<file path="src/rtl/pipe_stage_reg.sv">
`default_nettype none
// ============================================================================
// Module   : pipe_stage_reg
// Brief    : Valid/ready pipeline-stage latch with flush-to-bubble, a bubble
//            control mask and a saturating stall counter. Defining
//            PIPE_STAGE_SKID_EN adds a skid entry and a registered in_ready.
// Revision : 1.0 - initial release
// ============================================================================
module pipe_stage_reg #(
  parameter int DATA_W = 96,
  parameter int CTRL_W = 8,
  parameter int CNT_W  = 16
) (
  input  logic              clk,
  input  logic              rst,
  input  logic              in_valid,
  output logic              in_ready,
  input  logic [DATA_W-1:0] in_data,
  input  logic [CTRL_W-1:0] in_ctrl,
  input  logic              flush,
  output logic              out_valid,
  input  logic              out_ready,
  output logic [DATA_W-1:0] out_data,
  output logic [CTRL_W-1:0] out_ctrl,
  output logic [1:0]        occupancy,
  output logic [CNT_W-1:0]  stall_cnt,
  input  logic              stall_clr
);

  localparam logic [CNT_W-1:0] c_CNT_MAX = {CNT_W{1'b1}};

  logic              r_main_valid;
  logic [DATA_W-1:0] r_main_data;
  logic [CTRL_W-1:0] r_main_ctrl;
  logic [CNT_W-1:0]  r_stall_cnt;
  logic              w_accept;
  logic              w_emit;

  assign w_accept = in_valid & in_ready;
  assign w_emit   = r_main_valid & out_ready;

`ifdef PIPE_STAGE_SKID_EN
  logic              r_skid_valid;
  logic [DATA_W-1:0] r_skid_data;
  logic [CTRL_W-1:0] r_skid_ctrl;

  // in_ready depends only on state, breaking the out_ready -> in_ready path
  assign in_ready  = ~r_skid_valid;
  assign occupancy = {1'b0, r_main_valid} + {1'b0, r_skid_valid};

  always_ff @(posedge clk or negedge rst) begin
    if (!rst) begin
      r_main_valid <= 1'b0;
      r_main_data  <= '0;
      r_main_ctrl  <= '0;
      r_skid_valid <= 1'b0;
      r_skid_data  <= '0;
      r_skid_ctrl  <= '0;
    end else if (flush) begin
      r_main_valid <= 1'b0;
      r_skid_valid <= 1'b0;
    end else if (w_emit) begin
      if (r_skid_valid) begin
        r_main_data  <= r_skid_data;
        r_main_ctrl  <= r_skid_ctrl;
        r_skid_valid <= w_accept;
        if (w_accept) begin
          r_skid_data <= in_data;
          r_skid_ctrl <= in_ctrl;
        end
      end else if (w_accept) begin
        r_main_data <= in_data;
        r_main_ctrl <= in_ctrl;
      end else begin
        r_main_valid <= 1'b0;
      end
    end else if (w_accept) begin
      if (r_main_valid) begin
        r_skid_valid <= 1'b1;
        r_skid_data  <= in_data;
        r_skid_ctrl  <= in_ctrl;
      end else begin
        r_main_valid <= 1'b1;
        r_main_data  <= in_data;
        r_main_ctrl  <= in_ctrl;
      end
    end
  end
`else
  assign in_ready  = ~r_main_valid | out_ready;
  assign occupancy = {1'b0, r_main_valid};

  always_ff @(posedge clk or negedge rst) begin
    if (!rst) begin
      r_main_valid <= 1'b0;
      r_main_data  <= '0;
      r_main_ctrl  <= '0;
    end else if (flush) begin
      r_main_valid <= 1'b0;
    end else if (w_accept) begin
      r_main_valid <= 1'b1;
      r_main_data  <= in_data;
      r_main_ctrl  <= in_ctrl;
    end else if (w_emit) begin
      r_main_valid <= 1'b0;
    end
  end
`endif

  always_ff @(posedge clk or negedge rst) begin
    if (!rst) begin
      r_stall_cnt <= '0;
    end else if (stall_clr) begin
      r_stall_cnt <= '0;
    end else if (r_main_valid && !out_ready && (r_stall_cnt != c_CNT_MAX)) begin
      r_stall_cnt <= r_stall_cnt + 1'b1;
    end
  end

  // A bubble must never present a live control encoding downstream
  assign out_valid = r_main_valid;
  assign out_data  = r_main_data;
  assign out_ctrl  = r_main_valid ? r_main_ctrl : '0;
  assign stall_cnt = r_stall_cnt;

endmodule
`default_nettype wire

</file>
<file path="config.mk">
export PLATFORM = ihp-sg13g2
export DESIGN_NAME = pipe_stage_reg
export DESIGN_NICKNAME = d
export VERILOG_FILES = /design/src/rtl/pipe_stage_reg.sv
export SDC_FILE = /design/constraint.sdc
export NUM_CORES = 1
export LEC_CHECK = 0
export BUFFER_PORTS_ARGS = -buffer_cell sg13g2_buf_2
export CORE_ASPECT_RATIO = 1.5
export CORE_MARGIN = 20
export CORE_UTILIZATION = 45
export DETAILED_ROUTE_END_ITERATION = 10
export MAX_ROUTING_LAYER = Metal4
export PLACE_DENSITY = 0.77
export SYNTH_ARGS = -nofsm -noshare
export SYNTH_HDL_FRONTEND = slang
export SYNTH_SLANG_ARGS = --single-unit
</file>
<file path="constraint.sdc">
create_clock -name clk -period 2.9 [get_ports clk]
set_clock_uncertainty 0.15 [all_clocks]
set_input_delay 0 -clock clk [delete_from_list [all_inputs] [get_ports clk]]
set_output_delay 0 -clock clk [all_outputs]
set_load 0.02 [all_outputs]
</file>
<file path="ihp-sg13g2_excerpts/config.mk">
# Some lines of ihp-sg13g2/config.mk
# The design's config.mk overrides what is set with ?=.
export DONT_USE_CELLS += \
sg13g2_lgcp_1 \
sg13g2_sighold \
sg13g2_slgcp_1 \
sg13g2_dfrbp_2
export MIN_ROUTING_LAYER    ?= Metal2
export MAX_ROUTING_LAYER    ?= Metal5
</file>
<file path="ihp-sg13g2_excerpts/tech.lef">
# Some lines of ihp-sg13g2/lef/sg13g2_tech.lef
LAYER Metal1
  TYPE ROUTING ;
  DIRECTION HORIZONTAL ;
  PITCH 0.42 ;
  WIDTH 0.16 ;
END Metal1
LAYER Metal2
  TYPE ROUTING ;
  DIRECTION VERTICAL ;
  PITCH 0.48 ;
  WIDTH 0.20 ;
END Metal2
LAYER Metal3
  TYPE ROUTING ;
  DIRECTION HORIZONTAL ;
  PITCH 0.42 ;
  WIDTH 0.20 ;
END Metal3
LAYER Metal4
  TYPE ROUTING ;
  DIRECTION VERTICAL ;
  PITCH 0.48 ;
  WIDTH 0.20 ;
END Metal4
LAYER Metal5
  TYPE ROUTING ;
  DIRECTION HORIZONTAL ;
  PITCH 0.42 ;
  WIDTH 0.20 ;
END Metal5
# Some lines of ihp-sg13g2/lef/sg13g2_stdcell.lef
SITE CoreSite
  CLASS CORE ;
  SIZE 0.48 BY 3.78 ;
END CoreSite
</file>
<file path="ihp-sg13g2_excerpts/setRC.tcl">
# Some lines of ihp-sg13g2/setRC.tcl
# Resistance in kohm and capacitance in pF, per um of wire. Final timing uses extracted values instead.
set_layer_rc -layer Metal2 -resistance 2.53519E-03 -capacitance 1.69121E-04
set_layer_rc -layer Metal3 -resistance 1.54329E-03 -capacitance 1.82832E-04
set_layer_rc -layer Metal4 -resistance 6.31424E-04 -capacitance 1.66454E-04
set_layer_rc -layer Metal5 -resistance 6.84051E-04 -capacitance 8.57431E-05
set_wire_rc -signal -resistance 2.07259E-03 -capacitance 1.73072E-04
set_wire_rc -clock -resistance 2.48603E-03 -capacitance 1.44812E-04
</file>
<file path="ihp-sg13g2_excerpts/cells.lib">
/* Excerpt of the cell library that the flow read, with its values unchanged. It holds, for a
   selection of cell families, the type with the most total area after synthesis of run 1. Some
   cells of the worst setup path after layout of run 1 are included. Some of that path's arcs have
   their delay table, with only the index points near the path's slews and loads. Where several
   tables fit an arc's edges, the slowest sets its delay; tables that set no delay on this path are
   left out. Other cells, attributes and tables are omitted. */
/* ihp-sg13g2/lib/sg13g2_stdcell_typ_1p20V_25C.lib */
library (sg13g2_stdcell_typ_1p20V_25C) {
  delay_model : table_lookup;
  capacitive_load_unit (1,pf);
  leakage_power_unit : "1pW";
  time_unit : "1ns";
  voltage_unit : "1V";
  input_threshold_pct_fall : 50;
  input_threshold_pct_rise : 50;
  nom_temperature : 25;
  nom_voltage : 1.2;
  output_threshold_pct_fall : 50;
  output_threshold_pct_rise : 50;
  slew_lower_threshold_pct_fall : 20;
  slew_lower_threshold_pct_rise : 20;
  slew_upper_threshold_pct_fall : 80;
  slew_upper_threshold_pct_rise : 80;
  operating_conditions (sg13g2_stdcell_typ_1p20V_25C) {
    process : 1;
    temperature : 25;
    voltage : 1.2;
  }
  lu_table_template (TIMING_DELAY_7x7ds1) {
    variable_1 : input_net_transition;
    variable_2 : total_output_net_capacitance;
  }
  cell (sg13g2_a21oi_1) {
    area : 9.072;
    cell_leakage_power : 114.477;
    pin (Y) {
      direction : "output";
      function : "!((A1*A2)+B1)";
    }
    pin (A1) {
      direction : "input";
      capacitance : 0.00301392;
    }
    pin (A2) {
      direction : "input";
      capacitance : 0.00304949;
    }
    pin (B1) {
      direction : "input";
      capacitance : 0.00287829;
    }
  }
  cell (sg13g2_and2_1) {
    area : 9.072;
    cell_leakage_power : 137.61;
    pin (X) {
      direction : "output";
      function : "(A*B)";
    }
    pin (A) {
      direction : "input";
      capacitance : 0.00254256;
    }
    pin (B) {
      direction : "input";
      capacitance : 0.00253612;
    }
  }
  cell (sg13g2_buf_1) {
    area : 7.2576;
    pin (X) {
      direction : "output";
      function : "A";
      timing () {
        related_pin : "A";
        timing_sense : positive_unate;
        timing_type : combinational;
        cell_rise (TIMING_DELAY_7x7ds1) {
          index_1 ("0.0966, 0.174, 0.3294, 0.6408, 1.263");
          index_2 ("0.039, 0.0648");
          values ( \
            "0.192875, 0.26469", \
            "0.214343, 0.286279", \
            "0.246186, 0.317797", \
            "0.292117, 0.363637", \
            "0.358203, 0.429152" \
          );
        }
      }
    }
    pin (A) {
      direction : "input";
      capacitance : 0.00226339;
    }
  }
  cell (sg13g2_buf_8) {
    area : 23.5872;
    cell_leakage_power : 692.69;
    pin (X) {
      direction : "output";
      function : "A";
    }
    pin (A) {
      direction : "input";
      capacitance : 0.00856578;
    }
  }
  cell (sg13g2_dfrbpq_1) {
    area : 48.9888;
    cell_leakage_power : 510.516;
    pin (Q) {
      direction : "output";
      function : "IQ";
      timing () {
        related_pin : "CLK";
        timing_sense : non_unate;
        timing_type : rising_edge;
        cell_fall (TIMING_DELAY_7x7ds1) {
          index_1 ("0.0186, 0.0966");
          index_2 ("0.001, 0.0234, 0.039, 0.0648");
          values ( \
            "0.154285, 0.209118, 0.243731, 0.300859", \
            "0.191894, 0.246853, 0.281603, 0.338701" \
          );
        }
      }
    }
    pin (CLK) {
      direction : "input";
      capacitance : 0.00276968;
    }
    pin (D) {
      direction : "input";
      capacitance : 0.00141962;
    }
    pin (RESET_B) {
      direction : "input";
      capacitance : 0.00508666;
    }
    ff (IQ,IQN) {
      clear : "RESET_B'";
      clocked_on : "CLK";
      next_state : "D";
    }
  }
  cell (sg13g2_mux2_1) {
    area : 18.144;
    cell_leakage_power : 246.339;
    pin (X) {
      direction : "output";
      function : "(!S*A0)+(S*A1)";
      timing () {
        related_pin : "S";
        timing_sense : negative_unate;
        timing_type : combinational;
        when : "(A0 * !A1)";
        cell_fall (TIMING_DELAY_7x7ds1) {
          index_1 ("0.174, 0.3294");
          index_2 ("0.001, 0.0234");
          values ( \
            "0.193266, 0.259153", \
            "0.223782, 0.289763" \
          );
        }
      }
    }
    pin (A0) {
      direction : "input";
      capacitance : 0.00278055;
    }
    pin (A1) {
      direction : "input";
      capacitance : 0.00288461;
    }
    pin (S) {
      direction : "input";
      capacitance : 0.00505031;
    }
  }
  cell (sg13g2_nor2b_2) {
    area : 12.7008;
    pin (Y) {
      direction : "output";
      function : "!(A+!B_N)";
      timing () {
        related_pin : "B_N";
        timing_sense : positive_unate;
        timing_type : combinational;
        cell_fall (TIMING_DELAY_7x7ds1) {
          index_1 ("0.0186, 0.0966, 0.174");
          index_2 ("0.001, 0.0468");
          values ( \
            "0.0700496, 0.129777", \
            "0.10684, 0.167617", \
            "0.131482, 0.193655" \
          );
        }
      }
    }
    pin (A) {
      direction : "input";
      capacitance : 0.00567165;
    }
    pin (B_N) {
      direction : "input";
      capacitance : 0.00268047;
    }
  }
  cell (sg13g2_nor3_1) {
    area : 9.072;
    pin (Y) {
      direction : "output";
      function : "!(A+B+C)";
      timing () {
        related_pin : "C";
        timing_sense : negative_unate;
        timing_type : combinational;
        cell_rise (TIMING_DELAY_7x7ds1) {
          index_1 ("0.0186, 0.0966");
          index_2 ("0.039, 0.0648");
          values ( \
            "0.392517, 0.618077", \
            "0.42247, 0.648649" \
          );
        }
      }
    }
    pin (A) {
      direction : "input";
      capacitance : 0.00301098;
    }
    pin (B) {
      direction : "input";
      capacitance : 0.00302226;
    }
    pin (C) {
      direction : "input";
      capacitance : 0.00289876;
    }
  }
}
</file>
# ---- After elaboration in Yosys (flattened, before gate mapping)
# Cells that the tools add are included.
dict set report classes {
  reduce_logical 6
  n_addsub 1
  eq_ne 1
  mux 6
  bitwise_logic 5
}
# op n
set op_table {}
lappend op_table {{16-bit 2-to-1 mux} 2}
lappend op_table {{16-bit by 1-bit adder with 16-bit output, second input constant} 1}
lappend op_table {{16-bit != test, second input constant} 1}
lappend op_table {{8-bit 2-to-1 mux} 1}
lappend op_table {{1-bit 2-to-1 mux} 3}
lappend op_table {{3-bit nonzero test} 1}
lappend op_table {{1-bit AND} 2}
lappend op_table {{1-bit logical AND} 2}
lappend op_table {{1-bit inverter} 2}
lappend op_table {{2-bit AND reduction} 1}
lappend op_table {{2-bit nonzero test} 1}
lappend op_table {{1-bit zero test} 1}
lappend op_table {{1-bit bitwise OR} 1}
dict set report totals {
  output_inout_bits 124
  regBits 121
  word_cells 23
  input_bits 110
}

# ---- Depth between registers and ports, before layout
# Gate-level depths: netlist of run 1.
dict set report logic_depth {
  depth_word 5
  depth_mapped 7
}

# ---- Worst setup path before layout of run 1
# No wires, ideal clock.
dict set report synth_timing {
  path_type {reg2reg}
  startpoint {reg r_main_valid (netlist: out_valid)}
  endpoint {reg r_stall_cnt[8] (netlist: stall_cnt[8])}
  setup_slack_ns 1.582
  setup_time_ns 0.122
  t_arrival_ns 1.046
  required_ns 2.628
  path_stages_with_launch 7
  period_less_slack_ns 1.318
  cell_sequence {dfrbpq_1 > buf_8 > nand3b_1 > buf_4 > or3_1 > nor4_1 > mux2_1}
}
dict set report synth_via {
  elab_chain_len 3
}
# element line_no
set synth_rtl {}
lappend synth_rtl {{from (decl)} 32} ;# logic r_main_valid;
lappend synth_rtl {{from (signal assigned)} 95} ;# r_main_valid <= 1'b0;
lappend synth_rtl {{from (signal assigned)} 99} ;# r_main_valid <= 1'b0;
lappend synth_rtl {{from (signal assigned)} 101} ;# r_main_valid <= 1'b1;
lappend synth_rtl {{1-bit logical AND (2 in series)} 115} ;# end else if (r_main_valid && !out_ready && (r_stall_cnt != c_CNT_MAX)) begin
lappend synth_rtl {{2-bit nonzero test (no source line)} --}
lappend synth_rtl {{to (signal assigned)} 116} ;# r_stall_cnt <= r_stall_cnt + 1'b1;
lappend synth_rtl {{to (decl)} 35} ;# logic [CNT_W-1:0] r_stall_cnt;
# Every way passes these cells.
# A chain may end at the register's enable or synchronous reset.

# ---- Worst setup path after layout of run 1
dict set report layout_timing {
  startpoint {reg r_main_valid (netlist: out_valid)}
  endpoint {reg r_main_data[60] (netlist: out_data[60])}
}
dict set report layout_via {
  elab_chain_len 4
}
# element line_no
set layout_rtl {}
lappend layout_rtl {{1-bit inverter} 90} ;# assign in_ready = ~r_main_valid | out_ready;
lappend layout_rtl {{1-bit bitwise OR} 90}
lappend layout_rtl {{1-bit AND} 39} ;# assign w_accept = in_valid & in_ready;
lappend layout_rtl {{2-bit AND reduction (no source line)} --}
lappend layout_rtl {{to (signal assigned)} 102} ;# r_main_data <= in_data;
lappend layout_rtl {{to (decl)} 33} ;# logic [DATA_W-1:0] r_main_data;
# Every way passes these cells.

# ---- The excerpt's cells in the synthesized netlist of run 1
# cell_type n total_area_um2
set synth_cell_usage {}
lappend synth_cell_usage {dfrbpq_1 121 5927.6}
lappend synth_cell_usage {mux2_1 108 1959.6}
lappend synth_cell_usage {buf_8 8 188.7}
lappend synth_cell_usage {a21oi_1 12 108.9}
lappend synth_cell_usage {and2_1 9 81.6}
lappend synth_cell_usage {nor3_1 6 54.4}
lappend synth_cell_usage {nor2b_2 2 25.4}
lappend synth_cell_usage {buf_1 3 21.8}
lappend synth_cell_usage {{types not in the excerpt (23)} 64 626.0}
lappend synth_cell_usage {{all cells} 333 8994.0}

# ---- Slew, load and delay along the final worst setup path of run 1
# Extracted parasitics: loads include the wires, and delays are computed at the effective capacitance, not at the whole load.
dict set report layout_launch {
  path_type {reg2reg}
  launch_clk_at_ns 0.3581
}
# cell_type arc edges input_wire_delay_ns input_transition_ns fanout load_pF arc_delay_ns
set layout_path_arcs {}
lappend layout_path_arcs {dfrbpq_1 {CLK to Q} {rise to fall} 0.0000 0.0239 6 0.0236 0.2118}
lappend layout_path_arcs {nor2b_2 {B_N to Y} {fall to fall} 0.0005 0.0782 4 0.0175 0.1199}
lappend layout_path_arcs {nor3_1 {C to Y} {fall to rise} 0.0002 0.0441 8 0.0486 0.4856}
lappend layout_path_arcs {buf_1 {A to X} {rise to rise} 0.0009 0.6211 8 0.0506 0.3209}
lappend layout_path_arcs {buf_1 {A to X} {rise to rise} 0.0008 0.2127 8 0.0536 0.2626}
lappend layout_path_arcs {mux2_1 {S to X} {rise to fall} 0.0006 0.2229 1 0.0111 0.2326}
dict set report layout_capture {
  t_arrival_ns 1.9946
  required_ns 2.9822
  setup_slack_ns 0.9876
}

==> results.json, run 1 <==
{
  "status": "complete, but fails checks",
  "violations": "max-fanout violations",
  "finalSetupTns_ns": 0,
  "drt_pass1_iterations": 4,
  "swShare_pct": 19.4,
  "grt_pass1_wl_um": 38000,
  "final_nets": 861,
  "power_mw": 5.65,
  "power_frac_clock_pct": 40.6,
  "die_h_um": 213,
  "fin_ws_ns": 0.988,
  "dpl.hpwl_um": 16900,
  "cts_tree": "built",
  "end_kind": "flop",
  "p_sw_mw": 1.09,
  "p_leak_nw": 495,
  "h-tree-depth": 5,
  "min_period_ns": 1.91,
  "rows": 45,
  "maxSlewHeadroom_pct": 75.2,
  "fin_crit_sh_pct": 65.9,
  "peakVddDrop_v": 0.0107,
  "initial_utilization_pct": 45.9,
  "drc_errors": 0,
  "wl_per_cell_um": 35.0,
  "metal2_usage_pct": 28.7,
  "die_area_um2": 33100,
  "path_max_fanout": 8,
  "fp.dieW_um": 155,
  "yosysTopAreaCell": "dfrbpq_1",
  "grt_start_max_net_pins": 17,
  "pwr-share-comb_pct": 12.8,
  "whs_ns": 0.00498,
  "antenna_left": 0,
  "clk_pin_slew_ns": 0.02,
  "fmax_ghz": 0.523,
  "p_int_mw": 4.55,
  "grt_use_metal3_pct": 15.2,
  "numCtsBuffers": 49,
  "overflow": 0,
  "grt_use_total_pct": 14.7,
  "vias_per_cell": 5.64,
  "rsz0062_at_grt": "no",
  "avgSynthCellArea_um2": 27.0,
  "drtIter0Drc": 189,
  "tap_cells": 0,
  "synth_top_area_share_pct": 65.9,
  "slew_viol_final": 0,
  "drv_fanout": 1,
  "core_area_um2": 19600,
  "globalplace.congestion": 0.767,
  "clockRootBuffer": "buf_8",
  "use_metal4_pct": 0.111,
  "synth_warnings": 1,
  "synth_area_um2": 8990,
  "clockBufferDepth": 3,
  "hold_class": "primary input to flop",
  "vias": 4267,
  "synth_nets": 443,
  "io_pins": 234,
  "drive_gt1_share_pct": 38.4,
  "seqPwrFrac_pct": 46.6,
  "port_buffers": 232,
  "power_density_nw_per_um2": 390,
  "synth_flop_cell": "dfrbpq_1",
  "cp.arrival_ns": 1.99,
  "required_ns": 2.98,
  "place_ws_ns": 0.998,
  "antenna_found_initial": 0,
  "final-hold-violation-count": 0,
  "synthCells": 333,
  "n_antenna_cell": 0,
  "setup_viol": 0,
  "ys_ff_latch": 121,
  "numClockSinks": 121,
  "yosysUniqueCellTypes": 31,
  "syn_to_final_growth_pct": 61.0,
  "synth_area_leaders": "dfrbpq_1, mux2_1, buf_8",
  "insertion_delay_ns": 0.37,
  "yosysSeqAreaShare_pct": 65.9,
  "critPathLaunchType": "flop",
  "grt_pass1_vias": 4632,
  "grt_busiest_layer": "Metal2",
  "tightestPinTransition_ns": 0.621,
  "wl_um": 26400,
  "maxCapViolations": 0,
  "worstSetupPathType": "flop to flop"
}
## cell usage in the layout (no fill, tap or decap), types with 3 or more instances in the layout
master	count
a21oi_1	12
and2_1	9
buf_1	40
buf_16	16
buf_2	233
buf_8	33
dfrbpq_1	121
dlygate4sd3_1	112
inv_1	18
mux2_1	108
nand3_1	3
nand4_1	4
nor2_1	9
nor2b_1	4
nor3_1	6
o21ai_1	4
## state kept, by name, indices dropped and copies added (netlist names)
signal	count
stall_cnt	16
out_data	96
r_main_ctrl	8
out_valid	1
## per-layer routing
layer,share of wire [%],vias up,routed length [um]
Metal1,-,2118,-
Metal2,56,2059,14700
Metal3,42,90,11100
Metal4,2.2,0,575
Metal5,0,-,0
## metrics by stage
stage	cell area (um^2)	util, %	instances
6_report	14500	73.9	756
5_1_grt	14500	73.9	756
4_1_cts	14500	73.9	756
3_5_place_dp	11100	56.7	588
3_3_place_gp	11100	56.7	588
2_1_floorplan	8990	-	333
## area by class of cell
cell class	count	area, um^2
sequential	121	5930
fill	695	5110
timing repair buffer	385	4230
multi-input combinational	182	2710
clock buffer	49	1500
inverter	11	59.9
clock inverter	7	38.1
tie	1	7.26
## power groups by stage
| stage | Clock [mW] | Combinational, mW | Sequential [mW] |
|---|---|---|---|
| 3_5_place_dp | 0 | 0.605 | 2.63 |
| 3_3_place_gp | 0 | 0.596 | 2.63 |
| 5_1_grt | 2.40 | 0.760 | 2.65 |
| 2_1_floorplan | 0 | 0.188 | 2.74 |
| 6_report | 2.29 | 0.721 | 2.63 |
| 4_1_cts | 2.29 | 0.704 | 2.62 |
## repair_timing
action,CTS,global route
setup buffers,0,0
hold buffers,112,0
endpoints found under the hold margin,138,0
resized for setup,0,0
## synthesized netlist by cell type, types with 3 or more instances
master    count
a21oi_1      12
buf_2         5
nor2_1        9
o21ai_1       4
nand4_1       4
buf_1         3
and2_1        9
dfrbpq_1    121
nand3_1       3
buf_8         8
inv_1        11
nor3_1        6
nor2b_1       4
mux2_1      108
## worst paths after layout
check,startpoint,end,slack (ns),cells past startpoint
worst min register to register,out_data[7]$_DFFE_PN0P_,out_data[7]$_DFFE_PN0P_,0.16,1
worst min-delay path,in_valid,out_data[74]$_DFFE_PN0P_,0.005,5
max in group asynchronous,rst,out_data[56]$_DFFE_PN0P_,1.72,5
worst max register to register,out_valid$_DFFE_PN0P_,out_data[60]$_DFFE_PN0P_,0.99,5
worst max-delay path,out_valid$_DFFE_PN0P_,out_data[60]$_DFFE_PN0P_,0.99,5
min in group asynchronous,rst,out_data[8]$_DFFE_PN0P_,0.11,2
## cells by family after synthesis
family	after synthesis	share of synthesized area, %
buffers and inverters	29	3.83
and+or+nand+nor	55	6.31
other	1	0.0807
muxes	108	21.8
DFF	121	65.9
AOI/OAI and AO/OA	19	2.08
## worst max-delay path, cell delays in order (launching register included)
cell	delay, ns
dfrbpq_1	0.21
nor2b_2	0.12
nor3_1	0.49
buf_1	0.32
buf_1	0.26
mux2_1	0.23
Power figures use the tool's default switching activity.
==> inputs of run 2 (changes only) <==
==> constraint.sdc (replaced) <==
create_clock -name clk -period 1.95 [get_ports clk]
set_clock_uncertainty 0.15 [all_clocks]
set_input_delay 0 -clock clk [delete_from_list [all_inputs] [get_ports clk]]
set_output_delay 0 -clock clk [all_outputs]
set_load 0.02 [all_outputs]
==> results.json, run 2 (synthesis results as in run 1) <==
{
  "vias": 4346,
  "io_pins": 234,
  "swShare_pct": 19.5,
  "final_util_pct": 73.9,
  "reg2reg_from": "out_valid$_DFFE_PN0P_",
  "cp.arrival_ns": 1.63,
  "p_int_mw": 6.77,
  "crit_top_cell": "buf_1",
  "drt_pass1_iterations": 4,
  "grt_start_max_net_pins": 17,
  "port_buffers": 232,
  "critPathTopFamily": "buffers and inverters",
  "wl_metal2_um": 14700,
  "wl_per_cell_um": 35.3,
  "slowest_delay_ns": 0.26,
  "insertion_delay_ns": 0.36,
  "drive_gt1_share_pct": 39.2,
  "globalplace.congestion": 0.772,
  "fin_area_um2": 14500,
  "tightestPinTransition_ns": 0.302,
  "overflow": 0,
  "final_nets": 861,
  "wl_metal4_um": 781,
  "grt_pass1_wl_um": 38700,
  "endpoint": "out_data[23]$_DFFE_PN0P_",
  "largest_reg_flops": 96,
  "wl_um": 26700,
  "clockRootBuffer": "buf_8",
  "worstSetupStartpoint": "out_valid$_DFFE_PN0P_",
  "whs_ns": 0.0144,
  "final_cell_mix": "buf_2, dfrbpq_1, dlygate4sd3_1",
  "dpl.hpwl_um": 17200,
  "antenna_found_initial": 0,
  "grt_use_total_pct": 15.0,
  "violations": "max-fanout violations",
  "power_density_nw_per_um2": 581,
  "drc_errors": 0,
  "die_area_um2": 33100,
  "die_h_um": 213,
  "syn_to_final_growth_pct": 61.0,
  "critical_path_cell_count": 6,
  "setup_viol": 0,
  "fin_ws_ns": 0.410,
  "finalSetupTns_ns": 0,
  "initial_utilization_pct": 45.9,
  "wl_metal3_um": 11200,
  "seqPwrFrac_pct": 46.6,
  "power_frac_clock_pct": 40.7,
  "vias_per_cell": 5.75,
  "pwr-share-comb_pct": 12.8,
  "tap_cells": 0,
  "final-hold-violation-count": 0,
  "maxCapViolations": 0,
  "core_area_um2": 19600,
  "antenna_left": 0,
  "stdcell_count": 756,
  "rr_endpoint": "out_data[23]$_DFFE_PN0P_",
  "grt_pass1_vias": 4590,
  "drtIter0Drc": 261,
  "power_mw": 8.41,
  "critPathLaunchType": "flop",
  "rrSetupSlack_ns": 0.41,
  "rsz0062_at_grt": "no",
  "path_buf_inv": 3,
  "path_max_fanout": 8,
  "place_ws_ns": 0.402,
  "status": "complete, but fails checks",
  "num-fill-cells": 697,
  "placed_cell_area_um2": 11100,
  "fmax_ghz": 0.649,
  "crit_chain": "nor2b_2 -> nor3_1 -> buf_1 -> buf_1 -> buf_1 -> mux2_1",
  "maxSlewHeadroom_pct": 87.9,
  "min_period_ns": 1.54,
  "n_antenna_cell": 0,
  "peakVddDrop_v": 0.00806,
  "clockBufferDepth": 3,
  "fin_crit_sh_pct": 79.0,
  "numClockSinks": 121,
  "cts_tree": "built",
  "numCtsBuffers": 49,
  "h-tree-depth": 5,
  "clk_pin_slew_ns": 0.02,
  "rows": 45,
  "cp_slowest_cell": "buf_1",
  "fp.dieW_um": 155,
  "ff2ff_path_depth": 6,
  "final_common_cell": "buf_2",
  "hold_class": "primary input to flop",
  "drv_fanout": 1,
  "required_ns": 2.04,
  "p_sw_mw": 1.64,
  "placed_cells": 590,
  "slew_viol_final": 0,
  "end_kind": "flop",
  "worstSetupPathType": "flop to flop",
  "p_leak_nw": 495
}
==> run 2: per-layer routing <==
layer / global-route usage, % / vias to the layer above / share of wire (%)
Metal5: - / - / 0
Metal4: 0.264 / 0 / 2.9
Metal2: 29.3 / 2115 / 55
Metal1: - / 2117 / -
Metal3: 15.4 / 114 / 42
==> run 2: worst min path at each step <==
stage,startpoint,end,cells past startpoint
2_1_floorplan,flush,out_valid$_DFFE_PN0P_,1
3_3_place_gp,flush,out_valid$_DFFE_PN0P_,2
3_5_place_dp,flush,out_valid$_DFFE_PN0P_,2
4_1_cts,stall_clr,stall_cnt[15]$_DFFE_PN0P_,3
5_1_grt,in_data[24],out_data[24]$_DFFE_PN0P_,3
6_report,stall_clr,stall_cnt[15]$_DFFE_PN0P_,3
==> run 2: area by class of cell <==
type / count / area [um^2] / share of cell area (%)
Clock buffer: 49 / 1500 / 10.4
Clock inverter: 7 / 38.1 / 0.263
Inverter: 11 / 59.9 / 0.414
Sequential cell: 121 / 5930 / 40.9
Timing Repair Buffer: 385 / 4230 / 29.2
Tie cell: 1 / 7.26 / 0.0501
Multi-Input combinational cell: 182 / 2710 / 18.7
==> run 2: what timing repair did <==
item                                   in CTS  in global routing
hold buffers                              110                  0
endpoints found under the hold margin     150                  0
setup buffers                               0                  0
resized for setup                           0                  0
==> run 2: power by group through the flow <==
stage               Sequential [mW]  Combinational, mW  Clock (mW)
global placement               3.90              0.893           0
floorplan                      4.08              0.280           0
global route                   3.94               1.14        3.56
detailed placement             3.92              0.904           0
finish                         3.92               1.08        3.42
CTS                            3.90               1.05        3.39
==> run 2: worst min-delay path, delay by kind of cell <==
family / cells / cell delay [ns]
AO/OA/AOI/OAI: 1 / 0.04
buffers and inverters: 2 / 0.45
==> inputs of run 3 (changes only) <==
--- a/config.mk
+++ b/config.mk
@@ -8,10 +8,10 @@
 export BUFFER_PORTS_ARGS = -buffer_cell sg13g2_buf_2
 export CORE_ASPECT_RATIO = 1.5
 export CORE_MARGIN = 20
-export CORE_UTILIZATION = 45
+export CORE_UTILIZATION = 44
 export DETAILED_ROUTE_END_ITERATION = 10
 export MAX_ROUTING_LAYER = Metal4
-export PLACE_DENSITY = 0.77
+export PLACE_DENSITY = 0.78
 export SYNTH_ARGS = -nofsm -noshare
 export SYNTH_HDL_FRONTEND = slang
 export SYNTH_SLANG_ARGS = --single-unit
==> constraint.sdc (replaced) <==
create_clock -name clk -period 1.3 [get_ports clk]
set_clock_uncertainty 0.15 [all_clocks]
set_input_delay 0 -clock clk [delete_from_list [all_inputs] [get_ports clk]]
set_output_delay 0 -clock clk [all_outputs]
set_load 0.02 [all_outputs]
==> results.json, run 3 (synthesis results as in run 1) <==
{
  "grt_pass1_wl_um": 36900,
  "antenna_found_initial": 0,
  "drc_errors": 0,
  "overflow": 0,
  "rows": 45,
  "slew_viol_final": 0,
  "clockRootBuffer": "buf_8",
  "globalplace.congestion": 0.756,
  "power_mw": 12.6,
  "final-hold-violation-count": 0,
  "syn_to_final_growth_pct": 64.2,
  "numCtsBuffers": 49,
  "reg2reg_from": "out_valid$_DFFE_PN0P_",
  "insertion_delay_ns": 0.36,
  "fmax_ghz": 0.798,
  "largest_reg_flops": 96,
  "n_antenna_cell": 0,
  "die_h_um": 215,
  "maxSlewHeadroom_pct": 90.6,
  "peakVddDrop_v": 0.0180,
  "final_cell_mix": "buf_2, dfrbpq_1, dlygate4sd3_1",
  "hold_depth": 3,
  "rsz0062_at_grt": "yes",
  "final_nets": 887,
  "end_kind": "flop",
  "cp.arrival_ns": 1.34,
  "numClockSinks": 121,
  "grt_pass1_vias": 4646,
  "port_buffers": 232,
  "wl_um": 26000,
  "h-tree-depth": 5,
  "slowest_delay_ns": 0.23,
  "vias": 4359,
  "required_ns": 1.39,
  "initial_utilization_pct": 45.5,
  "critPathLaunchType": "flop",
  "grt_use_total_pct": 14.1,
  "drtIter0Drc": 156,
  "drive_gt1_share_pct": 40.1,
  "setup_viol": 0,
  "tightestPinTransition_ns": 0.235,
  "holdPathEnd": "stall_cnt[11]$_DFFE_PN0P_",
  "fp.dieW_um": 157,
  "violations": "max-fanout violations",
  "finalSetupTns_ns": 0,
  "io_pins": 234,
  "ff2ff_path_depth": 5,
  "clockBufferDepth": 3,
  "wl_per_cell_um": 33.2,
  "core_area_um2": 19800,
  "drt_pass1_iterations": 4,
  "path_max_fanout": 7,
  "power_density_nw_per_um2": 852,
  "final_common_cell": "buf_2",
  "wl_metal4_um": 563,
  "clk_pin_slew_ns": 0.02,
  "path_buf_inv": 1,
  "maxCapViolations": 0,
  "vias_per_cell": 5.57,
  "status": "complete, but fails checks",
  "wl_metal2_um": 14300,
  "grt_start_max_net_pins": 17,
  "wl_metal3_um": 11100,
  "rr_endpoint": "stall_cnt[12]$_DFFE_PN0P_",
  "die_area_um2": 33700,
  "hold_class": "primary input to flop",
  "cp_slowest_cell": "and4_1",
  "cts_tree": "built",
  "place_ws_ns": -0.111,
  "antenna_left": 0,
  "drv_fanout": 1,
  "critPathTopFamily": "simple AND/OR/NAND/NOR gates",
  "tap_cells": 0,
  "p_leak_nw": 488,
  "min_period_ns": 1.25,
  "worstSetupPathType": "flop to flop",
  "fin_ws_ns": 0.0472,
  "dpl.hpwl_um": 17600,
  "rrSetupSlack_ns": 0.05,
  "fin_crit_sh_pct": 96.4,
  "crit_chain": "nand3b_1 -> buf_4 -> nor3_2 -> and4_1 -> mux2_1",
  "min-delay-start": "stall_clr"
}
run 3: per-layer routing:
metal | vias up | global-route usage [%] | part of all wire, %
Metal5 | - | - | 0
Metal4 | 0 | 0.150 | 2.2
Metal3 | 96 | 14.8 | 43
Metal2 | 2087 | 27.0 | 55
Metal1 | 2176 | - | -
run 3: worst max path at each step:
| stage | startpoint | to | slack [ns] | depth (start not counted) |
|---|---|---|---|---|
| 6_report | out_valid$_DFFE_PN0P_ | stall_cnt[12]$_DFFE_PN0P_ | 0.05 | 5 |
| 5_1_grt | out_valid$_DFFE_PN0P_ | out_data[28]$_DFFE_PN0P_ | -0.003 | 6 |
| 4_1_cts | out_valid$_DFFE_PN0P_ | out_data[74]$_DFFE_PN0P_ | 0.02 | 5 |
| 3_5_place_dp | out_valid$_DFFE_PN0P_ | out_data[24]$_DFFE_PN0P_ | -0.11 | 6 |
| 3_3_place_gp | out_valid$_DFFE_PN0P_ | out_data[72]$_DFFE_PN0P_ | 0.04 | 5 |
| 2_1_floorplan | stall_cnt[5]$_DFFE_PN0P_ | stall_cnt[7]$_DFFE_PN0P_ | 0.03 | 4 |
run 3: report_power, final:
part	internal, mW	switching, mW	total, mW
Combinational	0.858	0.763	1.62
Sequential	5.66	0.206	5.87
Clock	3.66	1.43	5.10
run 3: cell type report:
cell class                      count  area, um^2
Tie cell                            1        7.26
Sequential cell                   121        5930
Clock buffer                       50        1510
Multi-Input combinational cell    182        2720
Inverter                           11        59.9
Fill cell                         700        4990
Timing Repair Buffer              411        4500
Clock inverter                      7        38.1
run 3: per-stage QoR:
| step | instance area [um^2] | instances | utilization, % | hold WS, ns |
|---|---|---|---|---|
| after floorplan | 9000 | 333 | - | -0.0973 |
| after global placement | 11300 | 609 | 57.3 | -0.00747 |
| after detailed placement | 11300 | 610 | 57.4 | -0.0119 |
| after CTS | 14700 | 779 | 74.5 | 0.0144 |
| after global routing | 14800 | 783 | 74.8 | 0.0171 |
| final | 14800 | 783 | 74.8 | 0.0326 |
run 3: worst min-delay path, stage by stage:
cell	delay, ns
dlygate4sd3_1	0.34
buf_2	0.11
nor3_1	0.05
run 3: timing repair:
item,in CTS,in global routing
setup endpoints to repair,32,77
hold endpoints to repair,137,0
hold buffers,111,0
pin swaps,0,3
setup buffers,1,4
resized for setup,7,3
